===== config.mk =====
export PLATFORM = asap7
export DESIGN_NAME = mips_alu_mc
export DESIGN_NICKNAME = d
export VERILOG_FILES = /design/src/rtl/mips_pkg.sv /design/src/rtl/alu_mul_seq.sv /design/src/rtl/mips_alu_mc.sv
export SDC_FILE = /design/constraint.sdc
export NUM_CORES = 1
export LEC_CHECK = 0
export ABC_AREA = 1
export BUFFER_PORTS_ARGS = -buffer_cell BUFx2_ASAP7_75t_R
export CAP_MARGIN = 20
export CORE_ASPECT_RATIO = 2
export CORE_MARGIN = 1.5
export CORE_UTILIZATION = 57
export CORNER = WC
export DETAILED_ROUTE_END_ITERATION = 12
export PLACE_DENSITY = 0.77
export SETUP_SLACK_MARGIN = 5.0
export SLEW_MARGIN = 20
export SYNTH_ARGS = -nofsm -noshare
export SYNTH_HDL_FRONTEND = slang
export SYNTH_SLANG_ARGS = --single-unit
export TNS_END_PERCENT = 20

===== constraint.sdc =====
# times in ps, capacitances in fF
create_clock -name CLK -period 1820 [get_ports CLK]
set_input_delay 0 -clock CLK [delete_from_list [all_inputs] [get_ports CLK]]
set_output_delay 0 -clock CLK [all_outputs]
set_load 1 [all_outputs]

===== src/rtl/mips_pkg.sv =====
// Shared ALU control codes and multicycle-ALU FSM encoding.
// The ALU decoder imports these same constants so both sides agree on the codes.
package mips_pkg;

  localparam logic [2:0] ALU_AND = 3'b000;
  localparam logic [2:0] ALU_OR  = 3'b001;
  localparam logic [2:0] ALU_ADD = 3'b010;
  localparam logic [2:0] ALU_SUB = 3'b100;
  localparam logic [2:0] ALU_MUL = 3'b101;
  localparam logic [2:0] ALU_SLT = 3'b110;

  typedef enum logic {
    ST_IDLE = 1'b0,
    ST_MUL  = 1'b1
  } alu_state_e;

  // Only the multiply leaves IDLE; every other code completes in one clock.
  function automatic logic is_multicycle(input logic [2:0] code);
    return code == ALU_MUL;
  endfunction

endpackage


===== src/rtl/alu_mul_seq.sv =====
// Shift-add multiplier datapath: one partial product per step, WIDTH steps total.
// Keeps only the low WIDTH bits, which match for signed and unsigned operands.
module alu_mul_seq #(
  parameter int WIDTH = 32
) (
  input  logic             clk,
  input  logic             rst_n,
  input  logic             load,
  input  logic             step,
  input  logic [WIDTH-1:0] a,
  input  logic [WIDTH-1:0] b,
  output logic [WIDTH-1:0] product,
  output logic             last
);

  localparam int CW = (WIDTH > 1) ? $clog2(WIDTH) : 1;

  logic [WIDTH-1:0] multiplicand;
  logic [WIDTH-1:0] multiplier;
  logic [WIDTH-1:0] acc;
  logic [WIDTH-1:0] acc_next;
  logic [CW-1:0]    cnt;

  assign acc_next = acc + (multiplier[0] ? multiplicand : '0);

  // The product leaves through acc_next so the final step is captured on the
  // same edge that performs it, without an extra drain cycle.
  assign product = acc_next;
  assign last    = (cnt == CW'(WIDTH - 1));

  // NOTE: every register here is reset, not just control state; an aborted
  // multiply must leave no partial operands behind for the next one.
  always_ff @(posedge clk or negedge rst_n) begin
    if (!rst_n) begin
      multiplicand <= '0;
      multiplier   <= '0;
      acc          <= '0;
      cnt          <= '0;
    end else if (load) begin
      multiplicand <= a;
      multiplier   <= b;
      acc          <= '0;
      cnt          <= '0;
    end else if (step) begin
      acc          <= acc_next;
      multiplicand <= multiplicand << 1;
      multiplier   <= multiplier >> 1;
      cnt          <= cnt + 1'b1;
    end
  end

endmodule


===== src/rtl/mips_alu_mc.sv =====
// Multicycle MIPS ALU: single-cycle logic/arith ops plus a WIDTH-step multiply
// behind a Start/Busy/Valid handshake. All result outputs are registered.
module mips_alu_mc
  import mips_pkg::*;
#(
  parameter int WIDTH = 32
) (
  input  logic             CLK,
  input  logic             RST,
  input  logic [WIDTH-1:0] SrcA,
  input  logic [WIDTH-1:0] SrcB,
  input  logic [2:0]       ALUControl,
  input  logic             Start,
  output logic [WIDTH-1:0] ALUResult,
  output logic             Zero,
  output logic             Busy,
  output logic             Valid
);

  alu_state_e       state;
  alu_state_e       state_next;
  logic             mul_load;
  logic             mul_step;
  logic             mul_last;
  logic [WIDTH-1:0] mul_product;
  logic             done;
  logic [WIDTH-1:0] alu_y;
  logic [WIDTH-1:0] res_next;

  alu_mul_seq #(
    .WIDTH(WIDTH)
  ) u_mul (
    .clk    (CLK),
    .rst_n  (RST),
    .load   (mul_load),
    .step   (mul_step),
    .a      (SrcA),
    .b      (SrcB),
    .product(mul_product),
    .last   (mul_last)
  );

  // NOTE: state uses <= so every register samples pre-edge values together;
  // = here would let later blocks see the updated state within the same edge.
  always_ff @(posedge CLK or negedge RST) begin
    if (!RST) state <= ST_IDLE;
    else      state <= state_next;
  end

  always_comb begin
    state_next = state;
    unique case (state)
      ST_IDLE: if (Start && is_multicycle(ALUControl)) state_next = ST_MUL;
      ST_MUL:  if (mul_last)                           state_next = ST_IDLE;
      default:                                         state_next = ST_IDLE;
    endcase
  end

  // NOTE: defaults first so that no path through the case leaves an output
  // unassigned, which would otherwise infer a latch.
  always_comb begin
    mul_load = 1'b0;
    mul_step = 1'b0;
    done     = 1'b0;
    Busy     = 1'b0;
    unique case (state)
      ST_IDLE: begin
        mul_load = Start && is_multicycle(ALUControl);
        done     = Start && !is_multicycle(ALUControl);
      end
      ST_MUL: begin
        Busy     = 1'b1;
        mul_step = 1'b1;
        done     = mul_last;
      end
      default: ;
    endcase
  end

  // Single-cycle datapath; reserved codes deliberately produce zero.
  always_comb begin
    alu_y = '0;
    unique case (ALUControl)
      ALU_AND: alu_y = SrcA & SrcB;
      ALU_OR:  alu_y = SrcA | SrcB;
      ALU_ADD: alu_y = SrcA + SrcB;
      ALU_SUB: alu_y = SrcA - SrcB;
      ALU_SLT: alu_y = {{(WIDTH-1){1'b0}}, ($signed(SrcA) < $signed(SrcB))};
      default: alu_y = '0;
    endcase
  end

  assign res_next = (state == ST_MUL) ? mul_product : alu_y;

  always_ff @(posedge CLK or negedge RST) begin
    if (!RST) begin
      ALUResult <= '0;
      Zero      <= 1'b1;
      Valid     <= 1'b0;
    end else begin
      Valid <= done;
      if (done) begin
        ALUResult <= res_next;
        Zero      <= (res_next == '0);
      end
    end
  end

endmodule


===== asap7_excerpts/config.mk =====
# Some lines of asap7/config.mk
# A value set with ?= is a default, which the design's own settings replace.
export DONT_USE_CELLS          = *x1p*_ASAP7* *xp*_ASAP7*
export DONT_USE_CELLS          += SDF* ICG*
export MIN_ROUTING_LAYER       ?= M2
export MIN_CLK_ROUTING_LAYER   ?= M4
export MAX_ROUTING_LAYER       ?= M7

===== asap7_excerpts/tech.lef =====
# Some lines of asap7/lef/asap7_tech_1x_201209.lef
LAYER M2
  TYPE ROUTING ;
  DIRECTION HORIZONTAL ;
  WIDTH 0.018 ;
  PITCH 0.045 0.036 ;
END M2
LAYER M3
  TYPE ROUTING ;
  DIRECTION VERTICAL ;
  PITCH 0.036 ;
  WIDTH 0.018 ;
END M3
LAYER M4
  TYPE ROUTING ;
  DIRECTION HORIZONTAL ;
  PITCH 0.048 ;
  WIDTH 0.024 ;
END M4
LAYER M5
  TYPE ROUTING ;
  DIRECTION VERTICAL ;
  PITCH 0.048 ;
  WIDTH 0.024 ;
END M5
LAYER M6
  TYPE ROUTING ;
  DIRECTION HORIZONTAL ;
  PITCH 0.064 ;
  WIDTH 0.032 ;
END M6
LAYER M7
  TYPE ROUTING ;
  DIRECTION VERTICAL ;
  PITCH 0.064 ;
  WIDTH 0.032 ;
  TYPE ROUTING ;
  DIRECTION VERTICAL ;
END M7
# Some lines of asap7/lef/asap7sc7p5t_28_R_1x_220121a.lef
SITE asap7sc7p5t
  CLASS CORE ;
  SIZE 0.054 BY 0.270 ;
END asap7sc7p5t

===== asap7_excerpts/setRC.tcl =====
# Some lines of asap7/setRC.tcl
# kohm/um and fF/um, for estimates until the routed wires are extracted.
set_layer_rc -layer M2 -resistance 4.62311E-02 -capacitance 1.84542E-01
set_layer_rc -layer M3 -resistance 3.63251E-02 -capacitance 1.53955E-01
set_layer_rc -layer M4 -resistance 2.03083E-02 -capacitance 1.89434E-01
set_layer_rc -layer M5 -resistance 1.93005E-02 -capacitance 1.71593E-01
set_layer_rc -layer M6 -resistance 1.18619E-02 -capacitance 1.76146E-01
set_layer_rc -layer M7 -resistance 1.25311E-02 -capacitance 1.47030E-01
set_wire_rc -signal -resistance 3.23151E-02 -capacitance 1.73323E-01
set_wire_rc -clock -resistance 5.13971E-02 -capacitance 1.44549E-01

===== asap7_excerpts/cells.lib =====
/* An excerpt, not the whole library; the values are those that the flow read. Cells: for some kinds
   of gate, the type with the most instances after synthesis (run 1). Some cells of the worst setup
   path after synthesis (run 1) are included. Some of that path's arcs have their delay table, in
   full. Where several tables fit an arc's edges, the slowest sets its delay; tables that set no
   delay on this path are left out. Units and nominal conditions, the same in each file, are given
   once. Other cells, attributes and tables are omitted. */
/* asap7/lib/NLDM/asap7sc7p5t_AO_RVT_SS_nldm_211120.lib.gz */
library (asap7sc7p5t_AO_RVT_SS_nldm_211120) {
  delay_model : table_lookup;
  capacitive_load_unit (1,ff);
  leakage_power_unit : "1pW";
  time_unit : "1ps";
  voltage_unit : "1V";
  input_threshold_pct_fall : 50;
  input_threshold_pct_rise : 50;
  nom_temperature : 100;
  nom_voltage : 0.63;
  output_threshold_pct_fall : 50;
  output_threshold_pct_rise : 50;
  slew_lower_threshold_pct_fall : 10;
  slew_lower_threshold_pct_rise : 10;
  slew_upper_threshold_pct_fall : 90;
  slew_upper_threshold_pct_rise : 90;
  operating_conditions (PVT_0P63V_100C) {
    process : 1;
    temperature : 100;
    voltage : 0.63;
  }
  lu_table_template (delay_template_7x7_x1) {
    variable_1 : input_net_transition;
    variable_2 : total_output_net_capacitance;
  }
  cell (AOI21x1_ASAP7_75t_R) {
    area : 0.11664;
    leakage_power () {
      value : 1808.77;
    }
    pin (Y) {
      direction : output;
      function : "(!A1 * !B) + (!A2 * !B)";
      timing () {
        related_pin : "A1";
        timing_sense : negative_unate;
        timing_type : combinational;
        cell_rise (delay_template_7x7_x1) {
          index_1 ("5, 10, 20, 40, 80, 160, 320");
          index_2 ("0.36, 0.72, 1.44, 2.88, 5.76, 11.52, 23.04");
          values ( \
            "12.0445, 14.5027, 19.2358, 28.4941, 46.7844, 83.2488, 156.093", \
            "13.2334, 15.7095, 20.5111, 29.8034, 48.1686, 84.6802, 157.545", \
            "15.4834, 18.0804, 22.9073, 32.2839, 50.7573, 87.3244, 160.186", \
            "18.338, 21.5428, 27.2015, 37.0366, 55.6323, 92.2663, 165.26", \
            "22.2582, 26.2221, 33.3225, 45.2268, 65.6688, 102.351, 175.213", \
            "27.0795, 32.3916, 41.392, 56.5063, 81.243, 122.279, 195.439", \
            "33.5849, 40.2557, 51.9397, 71.538, 102.862, 152.812, 235.795" \
          );
        }
      }
    }
    pin (A1) {
      direction : input;
      capacitance : 1.02945;
      rise_capacitance : 1.02081;
      fall_capacitance : 1.02945;
    }
    pin (A2) {
      direction : input;
      capacitance : 0.885352;
      rise_capacitance : 0.885352;
      fall_capacitance : 0.883103;
    }
    pin (B) {
      direction : input;
      capacitance : 1.06635;
      rise_capacitance : 1.06635;
      fall_capacitance : 1.06424;
    }
  }
}
/* asap7/lib/NLDM/asap7sc7p5t_INVBUF_RVT_SS_nldm_220122.lib.gz */
library (asap7sc7p5t_INVBUF_RVT_SS_nldm_211120) {
  cell (INVx1_ASAP7_75t_R) {
    area : 0.04374;
    leakage_power () {
      value : 707.158;
    }
    pin (Y) {
      direction : output;
      function : "!A";
    }
    pin (A) {
      direction : input;
      capacitance : 0.578766;
      rise_capacitance : 0.578766;
      fall_capacitance : 0.578112;
    }
  }
}
/* asap7/lib/NLDM/asap7sc7p5t_SIMPLE_RVT_SS_nldm_211120.lib.gz */
library (asap7sc7p5t_SIMPLE_RVT_SS_nldm_211120) {
  lu_table_template (delay_template_7x7_x1) {
    variable_1 : input_net_transition;
    variable_2 : total_output_net_capacitance;
  }
  cell (NAND2x1_ASAP7_75t_R) {
    area : 0.08748;
    leakage_power () {
      value : 1019.9;
    }
    pin (Y) {
      direction : output;
      function : "(!A) + (!B)";
    }
    pin (A) {
      direction : input;
      capacitance : 0.924899;
      rise_capacitance : 0.924899;
      fall_capacitance : 0.89242;
    }
    pin (B) {
      direction : input;
      capacitance : 0.924444;
      rise_capacitance : 0.924352;
      fall_capacitance : 0.924444;
    }
  }
  cell (NOR2x1_ASAP7_75t_R) {
    area : 0.08748;
    leakage_power () {
      value : 1352.53;
    }
    pin (Y) {
      direction : output;
      function : "(!A * !B)";
    }
    pin (A) {
      direction : input;
      capacitance : 0.940205;
      rise_capacitance : 0.913092;
      fall_capacitance : 0.940205;
    }
    pin (B) {
      direction : input;
      capacitance : 0.955654;
      rise_capacitance : 0.955654;
      fall_capacitance : 0.953931;
    }
  }
  cell (XOR2x2_ASAP7_75t_R) {
    area : 0.16038;
    pin (Y) {
      direction : output;
      function : "(A * !B) + (!A * B)";
      timing () {
        related_pin : "A";
        timing_sense : positive_unate;
        timing_type : combinational;
        when : "!B";
        cell_fall (delay_template_7x7_x1) {
          index_1 ("5, 10, 20, 40, 80, 160, 320");
          index_2 ("1.44, 2.88, 5.76, 11.52, 23.04, 46.08, 92.16");
          values ( \
            "39.8352, 45.4082, 54.4166, 69.8652, 98.5067, 154.591, 266.287", \
            "41.1186, 46.6898, 55.6935, 71.1532, 99.8011, 155.88, 267.567", \
            "43.9556, 49.5256, 58.5288, 73.9917, 102.651, 158.723, 270.423", \
            "50.4115, 55.9178, 64.9187, 80.3782, 109.038, 165.118, 276.803", \
            "61.8452, 67.5368, 76.4102, 91.9969, 120.786, 176.875, 288.549", \
            "77.5574, 83.5765, 93.1046, 109.014, 137.993, 194.148, 305.75", \
            "98.5988, 105.341, 115.534, 132.032, 161.177, 217.725, 329.271" \
          );
        }
      }
    }
    pin (A) {
      direction : input;
      capacitance : 0.847255;
      rise_capacitance : 0.783507;
      fall_capacitance : 0.847255;
    }
    pin (B) {
      direction : input;
      capacitance : 0.901156;
      rise_capacitance : 0.901156;
      fall_capacitance : 0.893152;
    }
  }
}

After elaboration in Yosys (flattened, before gate mapping)
Index checks and enable logic that the tools add are counted.
Cells by class
  reduce and logical (&&, ||, !) cells: 6
  shift operators: 0
  eq/ne operators: 6
  multiplexer cells: 17
  $lt $le $gt $ge: 1
  $mul: 0
  div/mod/pow operators: 0
  bitwise gates (word level): 3
  add/subtract/negate cells: 4
Operator list (count)
  two-way mux 32 bit: 8
  case mux 32 bit (5 select lines): 1
  adder 32 bit: 2
  bitwise AND 32 bit: 1
  zero test 32 bit: 1
  < comparator 32 bit: 1
  OR 32 bit: 1
  subtractor 32 bit: 1
  two-way mux 5 bit: 2
  == test 3 bit, second input constant: 3
  adder 5 x 1 -> 5 bit, second input constant: 1
  == test 5 bit, second input constant: 1
  two-way mux 1 bit: 4
  case mux 1 bit (2 select lines): 2
  == test 3 x 1 -> 1 bit, second input constant: 1
  == test 3 x 2 -> 1 bit, second input constant: 1
  zero test 3 bit: 1
  logical AND 1 bit: 2
  nonzero test 2 bit: 1
  zero test 1 bit: 1
  NOT 1 bit: 1
Word-level totals
  register bits: 136
  bits in writable memories: 0
  ROM bits: 0
  input bits: 70
  bits in latches: 0
  memories kept: 0
  logic and storage cells: 45

Longest topological paths before layout
Gate-level depths: netlist (run 1).
  depth in word-level cells: 4
  mapped depth: 20

Cells and area by module
Synthesis (run 1) repeated with hierarchy kept, for this count alone.
Unflattened totals
  cell total of the unflattened synthesis: 2279
  area, all modules: 256.185 µm²
By module, submodules not included
  mips_alu_mc: seq. area each 13.268 µm², area an instance 131.278 µm², times used 1, cells an instance 1284
  alu_mul_seq: seq. area each 38.287 µm², area an instance 124.907 µm², times used 1, cells an instance 995

Worst setup path after synthesis (run 1)
OpenSTA, ideal clock, no wires.
  path kind: register to register
  start point: register u_mul.multiplier[0]
  end point: register Zero
  stages on the path, launching flop included: 19
  buffers on the path: 3
  setup slack: 1128.6 ps
  data arrival time: 654.8 ps
  cells stage by stage: DFFASRHQNx1 BUFx12f BUFx12f BUFx12f NOR3x1 INVx1 FAx1 AND3x1 AOI21x1 INVx1 NAND2x2 AOI21x1 OAI21x1 XOR2x2 NAND2x1 NAND2x2 NOR3x1 NAND3x1 OAI21x1
Between the ends
  word-level cells in the longest chain between the ends: 4
RTL lines
  start: declaration: RTL line alu_mul_seq.sv:19  | logic [WIDTH-1:0] multiplier;
  start signal: assignment: RTL line alu_mul_seq.sv:47  | multiplier <= multiplier >> 1;
  two-way mux 32 bit: RTL line alu_mul_seq.sv:24  | assign acc_next = acc + (multiplier[0] ? multiplicand : '0);
  adder 32 bit: RTL line alu_mul_seq.sv:24
  two-way mux 32 bit: RTL line mips_alu_mc.sv:93  | assign res_next = (state == ST_MUL) ? mul_product : alu_y;
  zero test 32 bit: RTL line mips_alu_mc.sv:104  | Zero <= (res_next == '0);
  end signal: assignment: RTL line mips_alu_mc.sv:104
  end: declaration: RTL line mips_alu_mc.sv:15  | output logic Zero,
No other way between the ends.
A chain may end at the register's enable or synchronous reset.

Worst setup path after layout (run 1)
Same ends and word-level chain as after synthesis.

Cells and area after synthesis (run 1), for the excerpt's cell types
Cells by type
  INVx1: count 419, total area 18.327 µm²
  NOR2x1: count 274, total area 23.970 µm²
  NAND2x1: count 262, total area 22.920 µm²
  AOI21x1: count 222, total area 25.894 µm²
  XOR2x2: count 45, total area 7.217 µm²
  other types (32): count 1011, total area 146.062 µm²
  all cells: count 2233, total area 244.390 µm²

Worst setup path after synthesis (run 1), arc by arc
OpenSTA, ideal clock, no wires.
Start of the path
  path kind: register to register
  clock arrival at the launching flip-flop: 0.0 ps
Arc by arc
  DFFASRHQNx1: arc CLK -> QN, edges rise -> fall, input slew 0.0 ps, fanout 1, output load 2.17 fF, arc delay 95.1 ps, arrival at the output 95.1 ps
  BUFx12f: arc A -> Y, edges fall -> fall, input slew 52.6 ps, fanout 7, output load 9.40 fF, arc delay 41.3 ps, arrival at the output 136.4 ps
  BUFx12f: arc A -> Y, edges fall -> fall, input slew 17.4 ps, fanout 10, output load 14.61 fF, arc delay 33.2 ps, arrival at the output 169.6 ps
  BUFx12f: arc A -> Y, edges fall -> fall, input slew 20.7 ps, fanout 10, output load 7.66 fF, arc delay 30.4 ps, arrival at the output 200.0 ps
  NOR3x1: arc A -> Y, edges fall -> rise, input slew 14.5 ps, fanout 2, output load 1.75 fF, arc delay 23.0 ps, arrival at the output 223.0 ps
  INVx1: arc A -> Y, edges rise -> fall, input slew 41.4 ps, fanout 2, output load 2.34 fF, arc delay 29.2 ps, arrival at the output 252.2 ps
  FAx1: arc B -> CON, edges fall -> rise, input slew 32.2 ps, fanout 3, output load 2.35 fF, arc delay 60.4 ps, arrival at the output 312.5 ps
  AND3x1: arc B -> Y, edges rise -> rise, input slew 102.3 ps, fanout 2, output load 1.43 fF, arc delay 59.0 ps, arrival at the output 371.6 ps
  AOI21x1: arc A2 -> Y, edges rise -> fall, input slew 31.9 ps, fanout 4, output load 3.10 fF, arc delay 28.5 ps, arrival at the output 400.0 ps
  INVx1: arc A -> Y, edges fall -> rise, input slew 38.4 ps, fanout 1, output load 1.79 fF, arc delay 28.7 ps, arrival at the output 428.8 ps
  NAND2x2: arc A -> Y, edges rise -> fall, input slew 35.3 ps, fanout 2, output load 1.92 fF, arc delay 18.6 ps, arrival at the output 447.3 ps
  AOI21x1: arc A1 -> Y, edges fall -> rise, input slew 17.9 ps, fanout 3, output load 2.70 fF, arc delay 30.6 ps, arrival at the output 478.0 ps
  OAI21x1: arc A2 -> Y, edges rise -> fall, input slew 50.2 ps, fanout 2, output load 1.72 fF, arc delay 25.9 ps, arrival at the output 503.9 ps
  XOR2x2: arc A -> Y, edges fall -> fall, input slew 29.5 ps, fanout 2, output load 1.29 fF, arc delay 46.5 ps, arrival at the output 550.3 ps
  NAND2x1: arc B -> Y, edges fall -> rise, input slew 18.1 ps, fanout 1, output load 1.79 fF, arc delay 24.0 ps, arrival at the output 574.3 ps
  NAND2x2: arc A -> Y, edges rise -> fall, input slew 38.5 ps, fanout 2, output load 1.71 fF, arc delay 18.6 ps, arrival at the output 592.9 ps
  NOR3x1: arc B -> Y, edges fall -> rise, input slew 20.4 ps, fanout 1, output load 1.12 fF, arc delay 23.5 ps, arrival at the output 616.4 ps
  NAND3x1: arc C -> Y, edges rise -> fall, input slew 32.0 ps, fanout 1, output load 1.02 fF, arc delay 20.0 ps, arrival at the output 636.4 ps
  OAI21x1: arc A1 -> Y, edges fall -> rise, input slew 20.5 ps, fanout 1, output load 0.53 fF, arc delay 18.4 ps, arrival at the output 654.8 ps
End of the path
  data arrival time: 654.8 ps
  data required time: 1783.4 ps
  setup slack: 1128.6 ps

==> results by group, run 1 <==
Status
  • Status: finished clean

Yosys
  • Netlist Area Pre-Place: 244.4 um^2
  • Synth cell types: 37
  • Synth Register Bits: 136
  • Yosys Warn Count: 1
  • Ys flop type: DFFASRHQNx1
  • Post-synthesis sequential area ratio: 0.2110
  • Synth Area per Inst: 0.1094 um^2
  • Mapped Cells: 2233
  • Post-synth ARST share: 1.000

Floorplan
  • Die Y-Extent: 32.28 um
  • Core Area: 425.2 um^2
  • Initial Util: 0.5748
  • Die X: 17.64 um
  • Rows: 108
  • I/O pin count: 105
  • Die area: 569.5 um^2

Critical path
  • Critical Path Sink Type: flop
  • WP data arrival: 841 ps
  • Crit path launch type: flop
  • WP data required: 1900 ps
  • Worst-path cell chain: BUFx5 > NOR3x1 > INVx1 > FAx1 > AND3x1 > AOI21x1 > INVx1 > NAND2x2 > AOI21x1 > OAI21x1 > OAI21x1 > OR2x2 > NAND2x1 > NAND2x1 > NOR2x1 > NAND3x1 > OAI21x1
  • CP peak stage delay: 84 ps
  • CP max stage cell: BUFx5
  • CP max FO: 43
  • R2R depth: 17
  • Crit Path Class: reg -> reg
  • Worst path most repeated cell: OAI21x1

Layout
  • Most frequent cells in the layout: 416 x INVx1, 285 x BUFx2, 274 x NOR2x1
  • Synth-to-Final Area Change: 15.04%
  • Flip-flop and latch area: 51.55 um^2
  • Fillers: 2265
  • # nets final: 2674
  • Multi-input combinational cell area: 166.8 um^2
  • Share of cells above drive strength 1: 0.2249
  • Most common cell after layout, fill and taps aside: INVx1
  • Diode count: 0
  • Design area: 281.1 um^2

Min path
  • Hold crit path type: in -> reg
  • Worst Hold Depth: 5

Pwr
  • Cell-internal power: 0.2676 mW
  • Seq pwr share: 0.237
  • Switching part of the total: 0.4570
  • NetSw: 0.2276 mW
  • Comb pwr share: 0.572
  • Peak supply drop: 1129 uV
  • Pleak: 2855 nW
  • Clock network power share: 0.190
  • P per Cell Area: 1772 nW/um^2

Timing
  • Max-slew violation count: 0
  • Max Clock Skew: 12.00 ps
  • Max-slew headroom: 0.2921
  • Worst-Margin Slew: 226.5 ps
  • Achievable Freq: 1.315 GHz
  • Crit share post-route: 0.4179
  • Hold Violations, Final: 0
  • Setup violators final: 0
  • Min Tclk post-route: 760.6 ps
  • Hold slack: 6.484 ps
  • RSZ-0062 raised after global routing: no
  • Fin Setup TNS: 0 ps

Clocking
  • Setup Fix Bufs, Post-CTS: 0
  • CTS tree: done
  • CTS max path bufs: 2
  • Root buffer cell: BUFx8
  • Worst-Skew Late Latency: 118 ps
  • Clock sink total: 136
  • Total CTS buffers: 17
  • H-tree depth: 4
  • Worst-path clk slew: 20 ps
  • Hold buffer count at cts: 172

Global route
  • Vias in the first global route: 18662
  • First-pass GRT wire length: 10090 um
  • Largest net degree at the start of global routing: 71
  • Grt ovf: 0
  • Overall Global Routing Usage: 0.1423

Detailed routing
  • Pre-Repair DR Iteration Count: 4
  • DR WL M3: 3592 um
  • Antenna Violating Nets Remaining: 0
  • WL final: 6720 um
  • Drt initial violations: 333
  • Avg WL per Cell: 2.375 um
  • WL M4: 767 um
  • DRC viols: 0
  • Top Layer Used: M7
  • Via density: 7.385
  • Detailed-route via count: 20900
  • WL M2: 2062 um

Placement
  • Placer Congestion: 0.6709
  • Dpl hpwl: 5359 um
  • Number of buffers added on ports: 104
  • Post-DP Area: 258.6 um^2

Job
  • Max_cap viols: 0
-- cells by family (layout without fill, tap and decap cells) --
logic type | Yosys count | count (layout) | share of synthesized area
AND/OR/NAND/NOR | 753 | 753 | 0.2864
AO/OA/AOI/OAI | 751 | 751 | 0.3439
buffers and inverters | 512 | 758 | 0.1066
flip-flops | 136 | 136 | 0.2110
XOR/XNOR | 68 | 68 | 0.04468
adder cells (fa/ha/maj) | 12 | 12 | 0.007338
other | 1 | 136 | 0.0001790
-- path summary, 6_finish.rpt --
| path | from | to | slack (ps) |
|---|---|---|---|
| worst min-delay path | SrcB[0] | u_mul.multiplier[0] | 6 |
| worst min register to register | ALUResult[4] | ALUResult[4] | 90 |
| worst max-delay path | u_mul.multiplier[0] | Zero | 1059 |
| max in group asynchronous | RST | Zero | 1679 |
| worst max register to register | u_mul.multiplier[0] | Zero | 1059 |
| min in group asynchronous | RST | u_mul.acc[10] | 26 |
-- metal layers --
metal,vias to the layer above,track usage
M2,11338,0.2940
M5,12,0.04138
M6,10,0
M1,7757,-
M7,-,0.004203
M3,1595,0.3198
M4,188,0.02709
-- through the flow --
step / total power, mW / cells / setup slack [ps] / util
CTS: 0.4935 / 2823 / 1060 / 0.6581
finish: 0.4981 / 2830 / 1059 / 0.6613
floorplan: 0.3499 / 2368 / 1129 / -
global placement: 0.3832 / 2618 / 1061 / 0.6076
detailed placement: 0.3858 / 2619 / 1057 / 0.6082
global route: 0.5151 / 2830 / 1035 / 0.6613
-- power groups by stage --
| stage | clock network (mW) | registers (mW) | logic (mW) |
|---|---|---|---|
| finish | 0.0948 | 0.118 | 0.285 |
| global route | 0.0980 | 0.120 | 0.298 |
| CTS | 0.0954 | 0.118 | 0.280 |
| detailed placement | 0 | 0.119 | 0.267 |
| global placement | 0 | 0.118 | 0.265 |
| floorplan | 0 | 0.116 | 0.234 |
-- flip-flops by register name (all words and copies together) (netlist names) --
name and count:
ALUResult 32, u_mul.acc 32, u_mul.multiplicand 32, u_mul.multiplier 32, u_mul.cnt 5, Valid 1, Zero 1, state 1
-- layout make-up --
class	instances	share of cell area
Clock buffer	17	0.01888
Clock inverter	15	0.01156
Inverter	428	0.06742
Multi-Input combinational cell	1584	0.5931
Sequential cell	136	0.1834
Tap cell	216	0.02240
Tie cell	136	0.02116
Timing Repair Buffer	298	0.08209
-- synth_stat cells (all sizes together), types with 3 or more instances --
cell type    n  area share
AND2        92       0.033
AND3        39       0.014
AO21       171       0.061
AO22        73       0.039
AO32         4      0.0019
AOI21      222        0.11
AOI211      11      0.0079
BUF         84       0.029
DFFASRHQN  136        0.21
FA           3      0.0025
INV        428       0.077
MAJ          9      0.0048
NAND2      272        0.10
NAND3       25       0.016
NOR2       285        0.10
NOR3        14      0.0092
OA21        35       0.015
OA211       14      0.0067
OAI21      217        0.10
OR2          8      0.0029
OR3         18      0.0064
XNOR2       22       0.014
XOR2        46       0.030
-- critical path, delay by kind of cell, from the launching register on --
family	cells	cell delay, ps
compound gates	5	152
fa+ha+maj	1	56
buf+inv	3	157
flops	1	80
simple gates	8	261
Power figures use the tool's default switching activity.
==> run 2: changes to the inputs <==
- clock period: 1820 -> 718 ps (I/O delays scaled with it)
==> run 2 against run 1 <==
Hold slack worse by 2.5 ps. Sequential share of layout area down 0.14 points. Routed wire length up 2.4%. Largest power group unchanged. Critical endpoint unchanged. Utilization up 0.52 points. Critical path type unchanged. Die area unchanged.
==> results by group, run 2 (synthesis gave the netlist of run 1 again) <==
Detailed routing
  • Avg WL per Cell: 2.412 um
  • WL final: 6883 um
  • DRC viols: 0
  • Pre-Repair DR Iteration Count: 4
  • Antenna Violating Nets Remaining: 0
  • Via density: 7.363
  • Detailed-route via count: 21015
  • Drt initial violations: 279

Critical path
  • WP data arrival: 783 ps
  • Crit path launch type: flop
  • FF-to-FF End: Zero
  • Critical Path Sink Type: flop
  • RR Startpoint: u_mul.multiplier[0]
  • R2R depth: 19
  • CP max FO: 5
  • Crit Path Class: reg -> reg
  • WP data required: 800 ps
  • R2r setup slk: 17 ps

Layout
  • Most common cell after layout, fill and taps aside: INVx1
  • Fillers: 2268
  • Fin util: 0.6665
  • Share of cells above drive strength 1: 0.2369
  • Diode count: 0
  • Most frequent cells in the layout: 415 x INVx1, 304 x BUFx2, 266 x NOR2x1
  • Synth-to-Final Area Change: 15.94%
  • Layout Cells excl Fill: 2854
  • # nets final: 2698

Floorplan
  • I/O pin count: 105
  • Core Area: 425.2 um^2
  • Rows: 108
  • Die area: 569.5 um^2
  • Die X: 17.64 um
  • Initial Util: 0.5748
  • Die Y-Extent: 32.28 um

Clocking
  • CTS tree: done
  • Worst-path clk slew: 21 ps
  • CTS max path bufs: 2
  • Total CTS buffers: 17
  • Root buffer cell: BUFx8
  • H-tree depth: 4
  • Clock sink total: 136
  • Worst-Skew Late Latency: 122 ps

Timing
  • Worst-Margin Slew: 248.1 ps
  • Max Clock Skew: 15.75 ps
  • Min Tclk post-route: 701.3 ps
  • Achievable Freq: 1.426 GHz
  • Setup violators final: 0
  • Crit share post-route: 0.9767
  • Max-slew violation count: 0
  • Hold Violations, Final: 0
  • Max-slew headroom: 0.2247

Global route
  • Grt ovf: 0
  • GR Util M3: 0.3254
  • Overall Global Routing Usage: 0.1446
  • First-pass GRT wire length: 10240 um
  • M4 usage: 0.02876
  • GR Util M2: 0.2943
  • Vias in the first global route: 18705
  • Largest net degree at the start of global routing: 76
  • GRT busiest layer: M3

Pwr
  • P per Cell Area: 4554 nW/um^2
  • Peak supply drop: 2376 uV
  • Pleak: 2902 nW

Min path
  • Hold crit path type: in -> reg
  • Hold EP: u_mul.multiplicand[0]
  • Worst Hold Depth: 5
  • Beginning of the worst hold path: SrcA[0]

Job
  • Max_cap viols: 0

Placement
  • Dpl cells: 2629
  • Number of buffers added on ports: 104
  • Placer Congestion: 0.6505
  • Dpl hpwl: 5464 um

Status
  • Status: finished clean
run 2: stage by stage:
| stage | worst slack [ps] | setup TNS, ps | area, um^2 | hold slack, ps | power (mW) |
|---|---|---|---|---|---|
| 3_5_place_dp | 18.27 | 0 | 259.4 | 30.39 | 0.9845 |
| 4_1_cts | 7.907 | 0 | 280.7 | 0.9849 | 1.262 |
| 2_1_floorplan | 26.61 | 0 | 250.3 | -42.84 | 0.8832 |
| 3_3_place_gp | 27.53 | 0 | 259.4 | 30.71 | 0.9785 |
| 6_report | 16.74 | 0 | 283.3 | 4.031 | 1.290 |
| 5_1_grt | -1.793 | -1.793 | 283.3 | 0.6165 | 1.330 |
run 2: what timing repair did:
| item | 4_1_cts | 5_1_grt |
|---|---|---|
| hold buffers | 173 | 0 |
| setup buffers | 0 | 18 |
| endpoints found under the setup margin | 0 | 1 |
| endpoints found under the hold margin | 134 | 0 |
run 2: power breakdown:
part	switching [mW]	internal [mW]
combinational	0.445	0.298
sequential	0.0453	0.254
clock	0.104	0.142
total	0.594	0.694
run 2: how the worst max path moves through the flow:
stage	startpoint	end	slack [ps]	depth (start not counted)
floorplan	u_mul.multiplier[0]	Zero	27	18
global placement	u_mul.multiplier[0]	Zero	28	16
detailed placement	u_mul.multiplier[0]	Zero	18	18
CTS	u_mul.multiplier[0]	Zero	8	18
global route	u_mul.multiplier[0]	Zero	-2	19
finish	u_mul.multiplier[0]	Zero	17	19
run 2: final cells by class:
type	count	area, um^2	share of cell area
sequential	136	51.55	0.1819
tap	216	6.299	0.02223
tie	136	5.949	0.02099
timing repair buffer	322	24.48	0.08639
inverter	428	18.98	0.06700
clock buffer	18	5.511	0.01945
clock inverter	14	3.135	0.01106
multi-input combinational	1584	167.4	0.5909
run 2: critical path, cell delays in order, from the launching register on:
cell         delay, ps
DFFASRHQNx1         92
BUFx6f              38
BUFx6f              31
BUFx2               39
OAI21x1             39
INVx1               29
NOR2x1              27
NAND2x1             20
NOR2x1              20
OAI21x1             22
OAI21x1             46
AOI21x1             45
OAI21x1             36
AND2x2              39
NOR2x1              24
NOR2x1              29
NAND2x1             20
NOR2x1              23
NAND3x1             18
OAI21x1             19
run 2: metal layers:
metal,wire length [um],vias to the layer above,share of wire
M1,-,7806,-
M2,2055,11420,0.30
M3,3715,1611,0.54
M4,791,178,0.11
M5,321,0,0.047
M6,0,0,0
M7,0,-,0
==> run 3: changes to the inputs <==
- HOLD_SLACK_MARGIN: unset -> 12.0
==> run 3 against run 2 <==
Sequential share of layout area decreased by 0.14 points. First-iteration DRC count decreased by 2.2%. Hold slack improved by 12 ps. Critical path depth unchanged. Combinational power increased by 0.9%. Sequential cell count unchanged. Die area unchanged. Via count increased by 1.3%. Clock skew decreased by 1.1 ps. Fmax decreased by 0.34%. Final cell count increased by 1.1%. Critical path type unchanged.
==> results by group, run 3 (synthesis gave the netlist of run 1 again) <==
Layout
  • Synth-to-Final Area Change: 16.84%
  • # nets final: 2728
  • Most common cell after layout, fill and taps aside: INVx1
  • Diode count: 0
  • Fillers: 2224
  • Fin util: 0.6716
  • Most frequent cells in the layout: 415 x INVx1, 334 x BUFx2, 266 x NOR2x1
  • Share of cells above drive strength 1: 0.2455
  • Multi-input combinational cell area: 167.4 um^2
  • Flip-flop and latch area: 51.55 um^2

Floorplan
  • Rows: 108
  • Initial Util: 0.5748
  • I/O pin count: 105
  • Die area: 569.5 um^2
  • Die Y-Extent: 32.28 um
  • Die X: 17.64 um
  • Core Area: 425.2 um^2

Pwr
  • Pleak: 2941 nW
  • Cell-internal power: 0.6974 mW
  • NetSw: 0.5974 mW
  • Clock network power share: 0.190
  • Switching part of the total: 0.4603
  • Seq pwr share: 0.231
  • P per Cell Area: 4545 nW/um^2
  • Comb pwr share: 0.579
  • Peak supply drop: 2331 uV

Min path
  • Hold crit path type: in -> async

Critical path
  • Critical Path Sink Type: flop
  • Worst-path cell chain: BUFx6f > BUFx6f > BUFx2 > OAI21x1 > INVx1 > NOR2x1 > NAND2x1 > NOR2x1 > OAI21x1 > OAI21x1 > AOI21x1 > OAI21x1 > AND2x2 > NOR2x1 > NOR2x1 > NAND2x1 > NOR2x1 > NAND3x1 > OAI21x1
  • CP max stage cell: DFFASRHQNx1
  • CP max FO: 5
  • RR Startpoint: u_mul.multiplier[0]
  • Crit path launch type: flop
  • WP data required: 800 ps
  • WP data arrival: 785 ps
  • CP peak stage delay: 92 ps
  • WP buf/inv: 4
  • CP delay by family, top: simple AND/OR/NAND/NOR gates
  • Beginning of the critical path: u_mul.multiplier[0]
  • Crit Path Class: reg -> reg

Detailed routing
  • Detailed-route via count: 21292
  • Via density: 7.383
  • Antenna Violating Nets Remaining: 0
  • WL M2: 2083 um
  • Pre-Repair DR Iteration Count: 4
  • WL M4: 795 um
  • WL final: 6987 um
  • Drt initial violations: 273
  • Avg WL per Cell: 2.423 um
  • DR WL M3: 3761 um
  • DRC viols: 0

Timing
  • Min Tclk post-route: 703.6 ps
  • Achievable Freq: 1.421 GHz
  • Max Clock Skew: 14.69 ps
  • Crit share post-route: 0.9800
  • Hold slack: 15.66 ps
  • Max-slew headroom: 0.2695
  • Worst-Margin Slew: 233.8 ps
  • Max-slew violation count: 0
  • Setup violators final: 0
  • Hold Violations, Final: 0

Global route
  • Largest net degree at the start of global routing: 76
  • Grt ovf: 0
  • First-pass GRT wire length: 10380 um
  • Overall Global Routing Usage: 0.1464
  • Vias in the first global route: 18965

Status
  • Status: finished clean

Placement
  • Dpl hpwl: 5464 um
  • Number of buffers added on ports: 104
  • Placer Congestion: 0.6505

Clocking
  • CTS max path bufs: 2
  • Clock sink total: 136
  • CTS tree: done
  • Root buffer cell: BUFx8
  • Worst-Skew Late Latency: 121 ps
  • H-tree depth: 4
  • Total CTS buffers: 17
  • Worst-path clk slew: 22 ps

Job
  • Max_cap viols: 0
[run 3: changes by cell type in the layout (fill, tap and decap cells not counted)]
cell and delta:
BUFx2 +30
[run 3: through the flow]
step	std cells	setup slack, ps	total power, mW	cell area (um^2)	TNS, ps
4_1_cts	2864	7.907	1.266	282.9	0
5_1_grt	2884	-1.878	1.336	285.5	-1.878
3_3_place_gp	2629	27.53	0.9785	259.4	0
3_5_place_dp	2629	18.27	0.9845	259.4	0
6_report	2884	14.37	1.298	285.5	0
2_1_floorplan	2368	26.61	0.8832	250.3	0
[run 3: worst paths after layout]
| path | endpoint | slack, ps | cells after the start |
|---|---|---|---|
| setup / recovery | Zero | 14 | 19 |
| hold / removal | u_mul.multiplicand[18] | 16 | 5 |
| setup reg to reg | Zero | 14 | 19 |
| hold reg to reg | ALUResult[4] | 86 | 1 |
| max in group asynchronous | Zero | 605 | 6 |
| min in group CLK | u_mul.multiplier[17] | 17 | 5 |
[run 3: tightest hold or removal path: cells and delay by family]
family	cells	cell delay, ps
buffers and inverters	5	176
[run 3: final cells by class]
cell class              instances  area share
tie cells                     136     0.02083
inverters                     428     0.06648
flip-flops and latches        136      0.1806
clock buffers                  18     0.01930
clock inverters                14     0.01098
multi-input cells            1584      0.5864
well taps                     216     0.02206
repair buffers                352     0.09339
[run 3: power by group through the flow]
stage	Clock, mW	Sequential (mW)	Combinational (mW)
after detailed placement	0	0.301	0.683
final	0.246	0.300	0.752
after global placement	0	0.301	0.678
after CTS	0.245	0.299	0.722
after floorplan	0	0.293	0.590
after global routing	0.252	0.303	0.781
[run 3: metal layers]
layer  global-route usage  vias to the layer above  part of all wire
M7                      0                        -                 0
M6                      0                        2           0.00072
M5                0.05030                        4             0.049
M4                0.03029                      218              0.11
M3                 0.3289                     1708              0.54
M2                 0.2963                    11495              0.30
M1                      -                     7865                 -
[run 3: what timing repair did]
| action | in CTS | in global routing |
|---|---|---|
| setup buffers | 0 | 18 |
| endpoints found under the setup margin | 0 | 1 |
| endpoints found under the hold margin | 137 | 0 |
| hold buffers | 203 | 0 |
